**src/rtl/break_pkg.sv**
```systemverilog
// Shared types and helpers for the break-away LED bank scheduler.
package break_pkg;

    // LEDs in the break-away bank.
    localparam int LED_WIDTH = 5;

    // Largest supported requester count; sizes the one-hot helper result.
    localparam int MAX_REQ = 8;

    // Scheduler states.
    typedef enum logic [1:0] {
        IDLE = 2'd0,
        OWN  = 2'd1,
        GAP  = 2'd2
    } state_e;

    // One-hot encode index into a MAX_REQ-wide vector.
    // Bits at or above width are kept clear.
    function automatic logic [MAX_REQ-1:0] onehot(input int index, input int width);
        logic [MAX_REQ-1:0] r;
        r = '0;
        for (int i = 0; i < MAX_REQ; i++) begin
            if ((i == index) && (i < width)) begin
                r[i] = 1'b1;
            end else begin
                r[i] = 1'b0;
            end
        end
        return r;
    endfunction

endpackage

```
**src/rtl/rr_pick.sv**
```systemverilog
// Round-robin pick: first requesting index strictly after the pointer, with wrap.
module rr_pick #(
    parameter int NUM_REQ = 3,
    parameter int IDX_W   = 2
) (
    input  logic [NUM_REQ-1:0] req_i,
    input  logic [IDX_W-1:0]   ptr_i,
    output logic               valid_o,
    output logic [IDX_W-1:0]   idx_o
);

    // Scan offsets from farthest to nearest so the nearest requester after the pointer wins.
    always_comb begin
        valid_o = 1'b0;
        idx_o   = '0;
        for (int off = NUM_REQ; off >= 1; off--) begin
            for (int k = 0; k < NUM_REQ; k++) begin
                if ((k == ((int'(ptr_i) + off) % NUM_REQ)) && req_i[k]) begin
                    valid_o = 1'b1;
                    idx_o   = IDX_W'(k);
                end else begin
                    idx_o   = idx_o;
                end
            end
        end
    end

endmodule

```
**src/rtl/break_led_scheduler.sv**
```systemverilog
// Time-shares the break-away LED bank between NUM_REQ pattern sources.
// Round-robin ownership slots of SLOT_CYCLES cycles, with a one-cycle
// blanking gap whenever ownership changes or the owner lets go.
module break_led_scheduler
    import break_pkg::*;
#(
    parameter int NUM_REQ     = 3,
    parameter int LED_WIDTH   = break_pkg::LED_WIDTH,
    parameter int SLOT_CYCLES = 12000000
) (
    input  logic                           i_clock,
    input  logic                           i_reset_n,
    input  logic [NUM_REQ-1:0]             i_req,
    input  logic [NUM_REQ*LED_WIDTH-1:0]   i_pattern,
    input  logic                           i_hold,
    output logic [NUM_REQ-1:0]             o_grant,
    output logic [LED_WIDTH-1:0]           o_leds,
    output logic                           o_busy
);

    localparam int IDX_W = (NUM_REQ > 1) ? $clog2(NUM_REQ) : 1;
    localparam int CNT_W = (SLOT_CYCLES > 1) ? $clog2(SLOT_CYCLES) : 1;
    localparam logic [CNT_W-1:0] SLOT_RELOAD = CNT_W'(SLOT_CYCLES - 1);
    localparam logic [IDX_W-1:0] PTR_RESET   = IDX_W'(NUM_REQ - 1);

    state_e                 state_q, state_d;
    logic [IDX_W-1:0]       ptr_q, ptr_d;
    logic [CNT_W-1:0]       cnt_q, cnt_d;
    logic [NUM_REQ-1:0]     grant_q, grant_d;
    logic [LED_WIDTH-1:0]   leds_q, leds_d;
    logic                   busy_q, busy_d;

    logic                   pick_valid_s;
    logic [IDX_W-1:0]       pick_idx_s;
    logic [LED_WIDTH-1:0]   owner_pat_s;
    logic                   owner_req_s;
    logic                   others_req_s;

    rr_pick #(
        .NUM_REQ (NUM_REQ),
        .IDX_W   (IDX_W)
    ) u_rr_pick (
        .req_i   (i_req),
        .ptr_i   (ptr_q),
        .valid_o (pick_valid_s),
        .idx_o   (pick_idx_s)
    );

    // Registered grant is the owner one-hot while in OWN, so it qualifies the request lines.
    assign owner_req_s  = |(i_req & grant_q);
    assign others_req_s = |(i_req & ~grant_q);

    // Select the current owner's pattern slice.
    always_comb begin
        owner_pat_s = '0;
        for (int k = 0; k < NUM_REQ; k++) begin
            if (ptr_q == IDX_W'(k)) begin
                owner_pat_s = i_pattern[k*LED_WIDTH +: LED_WIDTH];
            end else begin
                owner_pat_s = owner_pat_s;
            end
        end
    end

    // State, pointer, slot counter and output registers.
    always_ff @(posedge i_clock or negedge i_reset_n) begin
        if (!i_reset_n) begin
            state_q <= IDLE;
            ptr_q   <= PTR_RESET;
            cnt_q   <= '0;
            grant_q <= '0;
            leds_q  <= '0;
            busy_q  <= 1'b0;
        end else begin
            state_q <= state_d;
            ptr_q   <= ptr_d;
            cnt_q   <= cnt_d;
            grant_q <= grant_d;
            leds_q  <= leds_d;
            busy_q  <= busy_d;
        end
    end

    // Next-state: arbitration from IDLE/GAP, slot bookkeeping in OWN.
    always_comb begin
        state_d = state_q;
        ptr_d   = ptr_q;
        cnt_d   = cnt_q;
        case (state_q)
            IDLE, GAP: begin
                if (pick_valid_s) begin
                    state_d = OWN;
                    ptr_d   = pick_idx_s;
                    cnt_d   = SLOT_RELOAD;
                end else begin
                    state_d = IDLE;
                end
            end
            OWN: begin
                if (!owner_req_s) begin
                    // Owner let go: the rest of its slot is forfeited.
                    state_d = GAP;
                end else if (cnt_q == '0) begin
                    if (i_hold || !others_req_s) begin
                        cnt_d = SLOT_RELOAD;
                    end else begin
                        state_d = GAP;
                    end
                end else begin
                    cnt_d = cnt_q - CNT_W'(1);
                end
            end
            default: begin
                state_d = IDLE;
                ptr_d   = PTR_RESET;
                cnt_d   = '0;
            end
        endcase
    end

    // Output next values: LEDs follow the owner only after a full OWN cycle, blank otherwise.
    always_comb begin
        grant_d = '0;
        leds_d  = '0;
        busy_d  = 1'b0;
        if (state_d == OWN) begin
            grant_d = NUM_REQ'(onehot(int'(ptr_d), NUM_REQ));
            busy_d  = 1'b1;
            if (state_q == OWN) begin
                leds_d = owner_pat_s;
            end else begin
                leds_d = '0;
            end
        end else begin
            grant_d = '0;
        end
    end

    assign o_grant = grant_q;
    assign o_leds  = leds_q;
    assign o_busy  = busy_q;

endmodule
```
**config.mk**
```make
export PLATFORM = asap7
export DESIGN_NAME = break_led_scheduler
export DESIGN_NICKNAME = d
export VERILOG_FILES = /design/src/rtl/break_pkg.sv /design/src/rtl/rr_pick.sv /design/src/rtl/break_led_scheduler.sv
export SDC_FILE = /design/constraint.sdc
export NUM_CORES = 1
export LEC_CHECK = 0
export ABC_AREA = 1
export BUFFER_PORTS_ARGS = -buffer_cell BUFx2_ASAP7_75t_R
export CORE_UTILIZATION = 55
export CORNER = TC
export DETAILED_ROUTE_END_ITERATION = 8
export PLACE_DENSITY = 0.88
export SYNTH_ARGS = -nofsm -noshare
export SYNTH_HDL_FRONTEND = slang
export SYNTH_SLANG_ARGS = --single-unit
```
**constraint.sdc**
```tcl
# times in ps, capacitances in fF
create_clock -name i_clock -period 377 [get_ports i_clock]
set_input_delay 75.4 -clock i_clock [delete_from_list [all_inputs] [get_ports i_clock]]
set_output_delay 75.4 -clock i_clock [all_outputs]
set_load 0.5 [all_outputs]
```
**asap7_excerpts/config.mk**
```make
# Some lines of asap7/config.mk
# A value set with ?= is a default, which the design's own settings replace.
export DONT_USE_CELLS          = *x1p*_ASAP7* *xp*_ASAP7*
export DONT_USE_CELLS          += SDF* ICG*
export IO_PLACER_H             ?= M4
export IO_PLACER_V             ?= M5
export MIN_ROUTING_LAYER       ?= M2
export MIN_CLK_ROUTING_LAYER   ?= M4
export MAX_ROUTING_LAYER       ?= M7
```
**asap7_excerpts/tech.lef**
```lef
# Some lines of asap7/lef/asap7_tech_1x_201209.lef
LAYER M1
  TYPE ROUTING ;
  DIRECTION VERTICAL ;
  PITCH 0.036 ;
  WIDTH 0.018 ;
END M1
LAYER M2
  TYPE ROUTING ;
  DIRECTION HORIZONTAL ;
  WIDTH 0.018 ;
  PITCH 0.045 0.036 ;
END M2
LAYER M3
  TYPE ROUTING ;
  DIRECTION VERTICAL ;
  PITCH 0.036 ;
  WIDTH 0.018 ;
END M3
LAYER M4
  TYPE ROUTING ;
  DIRECTION HORIZONTAL ;
  PITCH 0.048 ;
  WIDTH 0.024 ;
END M4
LAYER M5
  TYPE ROUTING ;
  DIRECTION VERTICAL ;
  PITCH 0.048 ;
  WIDTH 0.024 ;
END M5
LAYER M6
  TYPE ROUTING ;
  DIRECTION HORIZONTAL ;
  PITCH 0.064 ;
  WIDTH 0.032 ;
END M6
LAYER M7
  TYPE ROUTING ;
  DIRECTION VERTICAL ;
  PITCH 0.064 ;
  WIDTH 0.032 ;
  TYPE ROUTING ;
  DIRECTION VERTICAL ;
END M7
# Some lines of asap7/lef/asap7sc7p5t_28_R_1x_220121a.lef
SITE asap7sc7p5t
  CLASS CORE ;
  SIZE 0.054 BY 0.270 ;
END asap7sc7p5t
```
**asap7_excerpts/setRC.tcl**
```tcl
# Some lines of asap7/setRC.tcl
# kohm/um and fF/um, for estimates until the routed wires are extracted.
set_layer_rc -layer M2 -resistance 4.62311E-02 -capacitance 1.84542E-01
set_layer_rc -layer M3 -resistance 3.63251E-02 -capacitance 1.53955E-01
set_layer_rc -layer M4 -resistance 2.03083E-02 -capacitance 1.89434E-01
set_layer_rc -layer M5 -resistance 1.93005E-02 -capacitance 1.71593E-01
set_layer_rc -layer M6 -resistance 1.18619E-02 -capacitance 1.76146E-01
set_layer_rc -layer M7 -resistance 1.25311E-02 -capacitance 1.47030E-01
set_wire_rc -signal -resistance 3.23151E-02 -capacitance 1.73323E-01
set_wire_rc -clock -resistance 5.13971E-02 -capacitance 1.44549E-01
```
**asap7_excerpts/cells.lib**
```liberty
/* An excerpt, not the whole library; the values are those that the flow read. Cells: for some kinds
   of gate, the type with the most total area after synthesis of the first run. Some cells of the
   worst setup path after synthesis of the first run are included. Some of that path's arcs have
   their delay table, in full. Further tables are examples, with their first few index points only.
   All files have the units and conditions of the first. Everything else is left out. */
/* asap7/lib/NLDM/asap7sc7p5t_AO_RVT_TT_nldm_211120.lib.gz */
library (asap7sc7p5t_AO_RVT_TT_nldm_211120) {
  delay_model : table_lookup;
  capacitive_load_unit (1,ff);
  leakage_power_unit : "1pW";
  time_unit : "1ps";
  voltage_unit : "1V";
  nom_temperature : 25;
  nom_voltage : 0.7;
  operating_conditions (PVT_0P7V_25C) {
    process : 1;
    temperature : 25;
    voltage : 0.7;
  }
  cell (AOI22x1_ASAP7_75t_R) {
    area : 0.1458;
    leakage_power () {
      value : 176.342;
    }
    pin (Y) {
      direction : output;
      function : "(!A1 * !B1) + (!A1 * !B2) + (!A2 * !B1) + (!A2 * !B2)";
      max_capacitance : 46.08;
    }
    pin (A1) {
      direction : input;
      capacitance : 1.07125;
    }
    pin (A2) {
      direction : input;
      capacitance : 1.20547;
    }
    pin (B1) {
      direction : input;
      capacitance : 0.977455;
    }
    pin (B2) {
      direction : input;
      capacitance : 1.12135;
    }
  }
}
/* asap7/lib/NLDM/asap7sc7p5t_OA_RVT_TT_nldm_211120.lib.gz */
library (asap7sc7p5t_OA_RVT_TT_nldm_211120) {
  lu_table_template (delay_template_7x7_x1) {
    variable_1 : input_net_transition;
    variable_2 : total_output_net_capacitance;
  }
  cell (OAI21x1_ASAP7_75t_R) {
    area : 0.11664;
    leakage_power () {
      value : 140.085;
    }
    pin (Y) {
      direction : output;
      function : "(!A1 * !A2) + (!B)";
      max_capacitance : 46.08;
      timing () {
        related_pin : "A2";
        timing_sense : negative_unate;
        timing_type : combinational;
        cell_fall (delay_template_7x7_x1) {
          index_1 ("5, 10, 20, 40, 80, 160, 320");
          index_2 ("0.72, 1.44, 2.88, 5.76, 11.52, 23.04, 46.08");
          values ( \
            "7.93771, 10.0274, 14.1564, 22.3488, 38.6922, 71.3622, 136.674", \
            "9.15038, 11.2579, 15.4091, 23.6117, 39.9646, 72.624, 137.934", \
            "11.1191, 13.4981, 17.8524, 26.0543, 42.4635, 75.1129, 140.378", \
            "14.0621, 16.9359, 21.9755, 30.9006, 47.2554, 79.7916, 145.194", \
            "17.9028, 21.7487, 28.0838, 38.6772, 56.7831, 89.4328, 155.082", \
            "22.6691, 27.8013, 36.4449, 50.1675, 72.1214, 108.749, 174.267", \
            "28.2211, 35.3071, 47.0391, 65.5644, 94.2023, 138.655, 212.516" \
          );
        }
      }
    }
    pin (A1) {
      direction : input;
      capacitance : 1.1124;
    }
    pin (A2) {
      direction : input;
      capacitance : 0.952497;
    }
    pin (B) {
      direction : input;
      capacitance : 1.25069;
    }
  }
}
/* asap7/lib/NLDM/asap7sc7p5t_SEQ_RVT_TT_nldm_220123.lib */
library (asap7sc7p5t_SEQ_RVT_TT_nldm_220123) {
  lu_table_template (delay_template_7x7) {
    variable_1 : input_net_transition;
    variable_2 : total_output_net_capacitance;
  }
  power_lut_template (passive_power_template_7x1) {
    variable_1 : input_transition_time;
  }
  cell (DFFASRHQNx1_ASAP7_75t_R) {
    area : 0.37908;
    leakage_power () {
      value : 288.555;
    }
    pin (QN) {
      direction : output;
      function : "IQN";
      max_capacitance : 46.08;
      timing () {
        related_pin : "CLK";
        timing_sense : non_unate;
        timing_type : rising_edge;
        cell_fall (delay_template_7x7) {
          index_1 ("5, 10, 20, 40, 80, 160, 320");
          index_2 ("0.72, 1.44, 2.88, 5.76, 11.52, 23.04, 46.08");
          values ( \
            "52.3163, 58.133, 67.2161, 80.6453, 102.26, 141.037, 216.121", \
            "54.0278, 59.8579, 68.9454, 82.3745, 103.994, 142.767, 217.848", \
            "57.3852, 63.2169, 72.3062, 85.7377, 107.359, 146.133, 221.215", \
            "63.0432, 68.8819, 77.9739, 91.4094, 113.046, 151.79, 226.828", \
            "71.2421, 77.1001, 86.1947, 99.6339, 121.274, 160.028, 235.072", \
            "82.509, 88.3227, 97.4044, 110.844, 132.466, 171.227, 246.26", \
            "97.6352, 103.419, 112.47, 125.896, 147.549, 186.348, 261.403" \
          );
        }
      }
    }
    pin (CLK) {
      direction : input;
      capacitance : 0.462899;
      internal_power () {
        when : "(!D * !RESETN * !SETN * !QN)";
        rise_power (passive_power_template_7x1) {
          index_1 ("5, 10, 20");
          values ( \
            "0.267014, 0.264108, 0.259228" \
          );
        }
      }
    }
    pin (D) {
      direction : input;
      capacitance : 0.561679;
    }
    pin (RESETN) {
      direction : input;
      capacitance : 0.73979;
    }
    pin (SETN) {
      direction : input;
      capacitance : 1.07945;
    }
    ff (IQN,IQNN) {
      clear : "!SETN";
      clocked_on : "CLK";
      next_state : "!D";
      preset : "!RESETN";
    }
  }
}
/* asap7/lib/NLDM/asap7sc7p5t_SIMPLE_RVT_TT_nldm_211120.lib.gz */
library (asap7sc7p5t_SIMPLE_RVT_TT_nldm_211120) {
  lu_table_template (delay_template_7x7_x1) {
    variable_1 : input_net_transition;
    variable_2 : total_output_net_capacitance;
  }
  power_lut_template (power_template_7x7_x1) {
    variable_1 : input_transition_time;
    variable_2 : total_output_net_capacitance;
  }
  cell (NAND2x1_ASAP7_75t_R) {
    area : 0.08748;
    leakage_power () {
      value : 91.2355;
    }
    pin (Y) {
      direction : output;
      function : "(!A) + (!B)";
      max_capacitance : 46.08;
      internal_power () {
        related_pin : "B";
        rise_power (power_template_7x7_x1) {
          index_1 ("5, 10, 20");
          index_2 ("0.72, 1.44, 2.88");
          values ( \
            "0.193895, 0.201608, 0.207855", \
            "0.186267, 0.19231, 0.1993", \
            "0.178721, 0.183319, 0.190284" \
          );
        }
      }
    }
    pin (A) {
      direction : input;
      capacitance : 0.990183;
    }
    pin (B) {
      direction : input;
      capacitance : 0.990331;
    }
  }
  cell (NAND2x2_ASAP7_75t_R) {
    area : 0.1458;
    pin (Y) {
      direction : output;
      function : "(!A) + (!B)";
      max_capacitance : 92.16;
      timing () {
        related_pin : "B";
        timing_sense : negative_unate;
        timing_type : combinational;
        cell_fall (delay_template_7x7_x1) {
          index_1 ("5, 10, 20, 40, 80, 160, 320");
          index_2 ("1.44, 2.88, 5.76, 11.52, 23.04, 46.08, 92.16");
          values ( \
            "6.6907, 8.81824, 12.998, 21.2762, 37.8452, 70.8431, 136.907", \
            "8.28015, 10.4692, 14.6821, 22.9604, 39.4887, 72.4821, 138.552", \
            "10.3667, 13.2746, 17.8812, 26.0806, 42.7069, 75.7396, 141.691", \
            "13.0418, 17.0663, 23.338, 32.9277, 49.4609, 82.2981, 148.243", \
            "16.1875, 21.5632, 30.1308, 43.3229, 62.8955, 95.7651, 161.889", \
            "19.5109, 26.8865, 38.7054, 56.6255, 83.0097, 122.877, 189.065", \
            "21.7025, 32.0302, 47.9906, 72.6383, 109.152, 162.403, 242.43" \
          );
        }
      }
    }
    pin (A) {
      direction : input;
      capacitance : 1.92205;
    }
    pin (B) {
      direction : input;
      capacitance : 2.03952;
    }
  }
  cell (NOR2x1_ASAP7_75t_R) {
    area : 0.08748;
    leakage_power () {
      value : 82.0628;
    }
    pin (Y) {
      direction : output;
      function : "(!A * !B)";
      max_capacitance : 46.08;
    }
    pin (A) {
      direction : input;
      capacitance : 1.00136;
    }
    pin (B) {
      direction : input;
      capacitance : 1.01718;
    }
  }
}
```
== Cells and area after synthesis of the first run, for the excerpt's cell types ==
Cells by type
  DFFASRHQNx1: count 36, area of all instances 13.647 µm²
  NAND2x1: count 32, area of all instances 2.799 µm²
  OAI21x1: count 24, area of all instances 2.799 µm²
  NOR2x1: count 22, area of all instances 1.925 µm²
  AOI22x1: count 11, area of all instances 1.604 µm²
  NAND2x2: count 4, area of all instances 0.583 µm²
  types not in the excerpt (19): count 120, area of all instances 10.775 µm²
  all cells: count 249, area of all instances 34.132 µm²

== Slew, load and delay along the worst setup path after synthesis of the first run ==
No wires, ideal clock.
Start of the path
  kind: register to register
  launch clock arrival: 0.0 ps
Arc by arc
  DFFASRHQNx1: arc CLK to QN, edges rise to fall, input transition 0.0 ps, load capacitance 4.61 fF, arc delay 73.5 ps
  NAND2x2: arc B to Y, edges fall to rise, input transition 49.1 ps, load capacitance 3.82 fF, arc delay 27.1 ps
  NOR2x2: arc A to Y, edges rise to fall, input transition 30.3 ps, load capacitance 4.49 fF, arc delay 22.3 ps
  NAND2x2: arc A to Y, edges fall to rise, input transition 24.7 ps, load capacitance 6.05 fF, arc delay 26.9 ps
  NOR2x2: arc A to Y, edges rise to fall, input transition 35.4 ps, load capacitance 6.41 fF, arc delay 27.6 ps
  NAND2x2: arc B to Y, edges fall to rise, input transition 31.7 ps, load capacitance 1.94 fF, arc delay 17.5 ps
  OAI21x1: arc A2 to Y, edges rise to fall, input transition 18.6 ps, load capacitance 2.91 fF, arc delay 17.6 ps
  AOI21x1: arc A2 to Y, edges fall to rise, input transition 24.2 ps, load capacitance 7.96 fF, arc delay 43.6 ps
  NAND2x2: arc B to Y, edges rise to fall, input transition 76.2 ps, load capacitance 4.10 fF, arc delay 24.7 ps
  OAI21x1: arc A1 to Y, edges fall to rise, input transition 30.1 ps, load capacitance 0.56 fF, arc delay 16.5 ps
End of the path
  arrival time: 297.4 ps
  required time: 350.0 ps
  setup slack: 52.6 ps

==> flow_summary.json, run 1 <==
{
  "run_status": "finished, final reports clean",
  "drcViolationCount": 0,
  "numCtsBuffers": 5,
  "setup_viol_count_final": 0,
  "max_slew.worst_pin.slew_ps": 164,
  "period_minus_slack_ps": 344,
  "via_count_of_the_first_global_routing_pass": 2314,
  "gr-max-usage-layer": "M2",
  "min_path_type": "in2async",
  "route.detailed.wl_per_inst_um": 1.59,
  "yosysWarnings": 1,
  "use_m3_pct": 16.8,
  "first_pass_iters": 3,
  "via_count": 2455,
  "synth_cell_types": 25,
  "initial_utilization_pct": 57.7,
  "critPathRequiredTime_ps": 410,
  "cts_max_level": 2,
  "dp.final_hpwl_um": 482,
  "vdd_drop_max_uv": 3830,
  "yosysSeqAreaShare_pct": 40.0,
  "r2r-start": "cnt_q[0]$_DFFE_PN0P_",
  "post_drt_via_cell_ratio": 6.48,
  "r2r-end": "cnt_q[7]$_DFFE_PN0P_",
  "clock-sinks": 36,
  "setup_repair_after_global_routing_missed_its_margin": "no",
  "rr_worst_depth": 9,
  "total_leakage_power_nw": 26.3,
  "endpoint": "cnt_q[7]$_DFFE_PN0P_",
  "global_route.usage.m4_pct": 1.78,
  "achievable-frequency_mhz": 2910,
  "worst_ep_arrival_time_ps": 377,
  "final-hold-violation-count": 0,
  "fraction_of_layout_instances_using_a_drive_strength_above_1_pct": 23.2,
  "power_mw": 0.589,
  "first_iter_violations": 34,
  "grt_start_max_net_pins": 37,
  "top_level_ports": 30,
  "max_cap_viol_count": 0,
  "m2_usage_pct": 17.6,
  "setup.worst_path.start_class": "register",
  "postSynthCellCount": 249,
  "syn_to_layout_area_delta_pct": 17.9,
  "clkLatencyLatePin_ps": 53,
  "r2r_setup_slack_ps": 33,
  "worst_setup_path_startpoint": "cnt_q[0]$_DFFE_PN0P_",
  "cell_area_after_synthesis_um2": 34.1,
  "synthesis.area_per_instance_um2": 0.137,
  "layout.core_utilization_pct": 68.0,
  "ctsLongestPathBuffers": 2,
  "timing.critical_path.to_type": "register",
  "global_route_wire_length_before_repair_um": 1030,
  "globalRoute.totalOverflow": 0,
  "fin_crit_sh_pct": 91.3,
  "die_boundary_width_um": 9.88,
  "design.final.nets": 343,
  "power_density_mw_per_mm2": 14600,
  "timing.slew.headroom_pct": 48.7,
  "postRouteAntennaNets": 0,
  "layout.cells.most_common_list": "DFFASRHQNx1, TIEHIx1, INVx1",
  "clkSlewWorstSetupHoldPaths_ps": 32,
  "routability_cong": 0.574,
  "core-area_um2": 59.2,
  "postSynthRegisterBits": 36,
  "cts_setup_buffers": 0,
  "critPathKind": "reg2reg",
  "core.rowCount": 28,
  "io_buffers": 29,
  "report.final.slew_viol_count": 0,
  "clock_tree.root_cell": "BUFx2",
  "post_cts_resize_count": 0,
  "timing.setup.tns_ps": 0,
  "cts_tree": "done",
  "die-height_um": 9.88,
  "worst_clock_skew_ps": 5.17,
  "post_cts_hold_buffer_count": 0,
  "final_cell_area_um2": 40.3,
  "n_antenna_cell": 0,
  "cell_area_after_placement_um2": 39.5,
  "die-area_um2": 97.6,
  "finalWirelength_um": 603,
  "cp_max_fo": 10,
  "grt_util_all_layers_pct": 8.09
}
cell type report:
cell class / count / area (um2)
inverter: 36 / 1.59
multi-input combinational: 172 / 18.4
fill: 317 / 18.9
clock buffer: 7 / 0.714
clock inverter: 1 / 0.0729
tap: 56 / 1.63
tie: 36 / 1.57
timing repair buffer: 35 / 2.64
sequential: 36 / 13.6
registers in the layout, summed over array words and instances, names as in the netlist:
signal and count:
cnt_q 24, o_leds 5, o_grant 3, ptr_q 2, o_busy 1, state_q 1
report_power, final:
part	leakage (nW)	internal, mW	switching (mW)
logic	19.3	0.130	0.194
clock network	0.895	0.0323	0.0372
registers	6.07	0.149	0.0463
total	26.3	0.311	0.278
per-layer routing:
layer	vias up	wire, um
M1	930	-
M2	1345	208
M3	146	315
M4	34	49
M5	0	29
M6	0	0
M7	-	0
worst min path at each step:
stage               cells past startpoint              endpoint                 start  slack, ps
floorplan                               0    ptr_q[1]$_DFF_PN1_             i_reset_n         49
finish                                  1    ptr_q[0]$_DFF_PN0_             i_reset_n         46
detailed placement                      1  cnt_q[7]$_DFFE_PN0P_  cnt_q[7]$_DFFE_PN0P_         64
CTS                                     1  o_grant[2]$_DFF_PN0_             i_reset_n         46
global route                            1  o_grant[1]$_DFF_PN0_             i_reset_n         44
global placement                        1  cnt_q[7]$_DFFE_PN0P_  cnt_q[7]$_DFFE_PN0P_         63
logic make-up after synthesis:
| kind of cell | synth area share (%) |
|---|---|
| other | 0.128 |
| XOR/XNOR | 3.29 |
| AND/OR/NAND/NOR | 27.1 |
| buffers and inverters | 6.02 |
| AO/OA/AOI/OAI | 23.5 |
| flip-flops | 40.0 |
cells in the mapped netlist:
library cell | number | area, um2
AND2x2 | 12 | 1.05
AND3x1 | 14 | 1.22
AO21x1 | 13 | 1.14
AO221x1 | 5 | 0.729
AO22x1 | 3 | 0.394
AOI21x1 | 8 | 0.933
AOI22x1 | 11 | 1.60
BUFx3 | 2 | 0.175
BUFx6f | 2 | 0.292
DFFASRHQNx1 | 36 | 13.6
INVx1 | 35 | 1.53
INVx2 | 1 | 0.0583
NAND2x1 | 32 | 2.80
NAND2x2 | 4 | 0.583
NAND3x1 | 4 | 0.642
NOR2x1 | 22 | 1.92
NOR2x2 | 3 | 0.437
NOR3x1 | 1 | 0.160
OA21x2 | 4 | 0.408
OAI21x1 | 24 | 2.80
OR2x2 | 1 | 0.0875
OR3x1 | 4 | 0.350
TIEHIx1 | 1 | 0.0437
XNOR2x2 | 1 | 0.160
XOR2x2 | 6 | 0.962
critical path: stages, from the launching register on:
cell         delay (ps)
DFFASRHQNx1          85
NAND2x2              29
NOR2x2               24
NAND2x2              29
NOR2x2               29
NAND2x2              19
OAI21x1              19
OAI21x1              49
OAI21x1              26
OAI21x1              11
metrics by stage:
step | worst slack (ps) | instances | hold slack (ps)
detailed placement | 37.3 | 371 | 63.9
CTS | 36.5 | 379 | 46.2
global route | 20.3 | 379 | 44.1
global placement | 43.0 | 371 | 62.8
floorplan | 52.6 | 284 | 48.7
finish | 33.0 | 379 | 45.9
Note: power is estimated with default switching activity, not from simulation.
==> inputs of run 2 (changes only) <==
--- a/config.mk
+++ b/config.mk
@@ -11,6 +11,7 @@
 export CORNER = TC
 export DETAILED_ROUTE_END_ITERATION = 8
 export PLACE_DENSITY = 0.88
+export REMOVE_ABC_BUFFERS = 1
 export SYNTH_ARGS = -nofsm -noshare
 export SYNTH_HDL_FRONTEND = slang
 export SYNTH_SLANG_ARGS = --single-unit
==> run 2 against run 1 <==
Wire length rose by 0.66%. Worst hold slack lost 22 ps. Non-clock buffer count increased by 1. Global-route usage is 0.10 points lower. Flip-flop and latch count stayed put.
==> flow_summary.json, run 2 (synthesis results as in run 1) <==
{
  "setup.worst_path.start_class": "register",
  "cts_max_level": 2,
  "clkLatencyLatePin_ps": 52,
  "run_status": "finished, final reports clean",
  "die-area_um2": 97.6,
  "clkSlewWorstSetupHoldPaths_ps": 33,
  "die_boundary_width_um": 9.88,
  "grt_start_max_net_pins": 23,
  "post_drt_via_cell_ratio": 6.37,
  "worst_setup_path_startpoint": "cnt_q[0]$_DFFE_PN0P_",
  "dp.final_hpwl_um": 485,
  "timing.setup.tns_ps": 0,
  "globalRoute.totalOverflow": 0,
  "setup_repair_after_global_routing_missed_its_margin": "no",
  "cp_num_cells": 9,
  "crit_path_cell_trace": "NAND2x2, NOR2x2, NAND2x2, NOR2x2, NAND2x2, OAI21x1, OAI21x1, OAI21x1, OAI21x1",
  "n_fill_cell": 306,
  "worst_clock_skew_ps": 5.48,
  "timing.critical_path.to_type": "register",
  "path_common_cell": "OAI21x1",
  "via_count": 2422,
  "hold_slack_ps": 24.1,
  "post_cts_hold_buffer_count": 0,
  "worst_ep_arrival_time_ps": 378,
  "period_minus_slack_ps": 344,
  "achievable-frequency_mhz": 2900,
  "drcViolationCount": 0,
  "finalWirelength_um": 607,
  "fin_crit_sh_pct": 91.3,
  "die-height_um": 9.88,
  "report.final.slew_viol_count": 0,
  "syn_to_layout_area_delta_pct": 17.9,
  "cp_max_fo": 10,
  "power_density_mw_per_mm2": 14500,
  "r2r_setup_slack_ps": 33,
  "power_mw": 0.585,
  "r2r-end": "cnt_q[11]$_DFFE_PN0P_",
  "clock_tree.root_cell": "BUFx2",
  "setup_viol_count_final": 0,
  "core.rowCount": 28,
  "cts_tree": "done",
  "clock-sinks": 36,
  "cp_slowest_stage_delay_ps": 86,
  "route.detailed.wl_per_inst_um": 1.60,
  "endpoint": "cnt_q[11]$_DFFE_PN0P_",
  "crit_slowest_cell": "DFFASRHQNx1",
  "ctsLongestPathBuffers": 2,
  "top_level_ports": 30,
  "first_iter_violations": 61,
  "core-area_um2": 59.2,
  "largest-register": "cnt_q",
  "largest_reg_flops": 24,
  "critPathRequiredTime_ps": 411,
  "fraction_of_layout_instances_using_a_drive_strength_above_1_pct": 23.5,
  "max_cap_viol_count": 0,
  "path_buf_inv": 0,
  "n_antenna_cell": 0,
  "timing.slew.headroom_pct": 70.8,
  "grt_util_all_layers_pct": 7.98,
  "design.final.nets": 344,
  "total_leakage_power_nw": 26.1,
  "critPathKind": "reg2reg",
  "io_buffers": 29,
  "layout.cells.most_common_list": "BUFx2, DFFASRHQNx1, TIEHIx1",
  "layout.core_utilization_pct": 68.0,
  "min_path_type": "in2async",
  "initial_utilization_pct": 57.7,
  "global_route_wire_length_before_repair_um": 1010,
  "via_count_of_the_first_global_routing_pass": 2338,
  "rr_worst_depth": 9,
  "cts_setup_buffers": 0,
  "routability_cong": 0.531,
  "r2r-start": "cnt_q[0]$_DFFE_PN0P_",
  "final-hold-violation-count": 0,
  "max_slew.worst_pin.slew_ps": 93.6,
  "numCtsBuffers": 5,
  "post_cts_resize_count": 0,
  "first_pass_iters": 3,
  "postRouteAntennaNets": 0,
  "vdd_drop_max_uv": 4200,
  "timing.critical_path.max_delay_family": "simple AND/OR/NAND/NOR gates"
}
[run 2: cell types whose count changed in the layout (fill, tap and decap cells not counted), sizes merged]
cell	delta
BUF	+2
INV	-1
[run 2: cell type report]
class / count / area, um2 / share of cell area [%]
clock buffer: 8 / 0.685 / 1.70
tie: 36 / 1.57 / 3.91
tap: 56 / 1.63 / 4.06
sequential: 36 / 13.6 / 33.9
multi-input combinational: 172 / 18.4 / 45.7
inverter: 36 / 1.59 / 3.95
timing repair buffer: 36 / 2.73 / 6.78
[run 2: worst min-delay path by stage]
stage	endpoint	from	cells after the start
6_report	o_leds[2]$_DFF_PN0_	i_reset_n	1
3_3_place_gp	cnt_q[7]$_DFFE_PN0P_	cnt_q[7]$_DFFE_PN0P_	1
5_1_grt	cnt_q[14]$_DFFE_PN0P_	i_reset_n	1
2_1_floorplan	ptr_q[1]$_DFF_PN1_	i_reset_n	0
4_1_cts	cnt_q[8]$_DFFE_PN0P_	i_reset_n	1
3_5_place_dp	cnt_q[7]$_DFFE_PN0P_	cnt_q[7]$_DFFE_PN0P_	1
[run 2: worst register-to-register path, stage delays in order, from the launching register on]
cell         delay [ps]
DFFASRHQNx1          86
NAND2x2              30
NOR2x2               24
NAND2x2              29
NOR2x2               31
NAND2x2              19
OAI21x1              19
OAI21x1              50
OAI21x1              27
OAI21x1              12
[run 2: power by group]
group | internal (mW) | leakage [nW] | switching (mW) | total (mW)
logic | 0.132 | 19.3 | 0.198 | 0.330
clock network | 0.0275 | 0.716 | 0.0354 | 0.0629
registers | 0.149 | 6.07 | 0.0440 | 0.193
[run 2: metrics by stage]
stage | worst slack (ps) | instance area, um2 | cells
after floorplan | 12.5 | 35.2 | 280
after global placement | 40.3 | 39.6 | 372
after detailed placement | 35.6 | 39.6 | 372
after CTS | 32.3 | 40.2 | 380
after global routing | 18.0 | 40.2 | 380
final | 32.7 | 40.2 | 380
[run 2: per-layer routing]
layer,global-route usage (%),wire (um),vias up
M1,-,-,932
M4,2.15,58,35
M2,17.2,213,1324
M7,0,0,-
M3,16.0,300,131
M6,0,0,0
M5,3.66,34,0
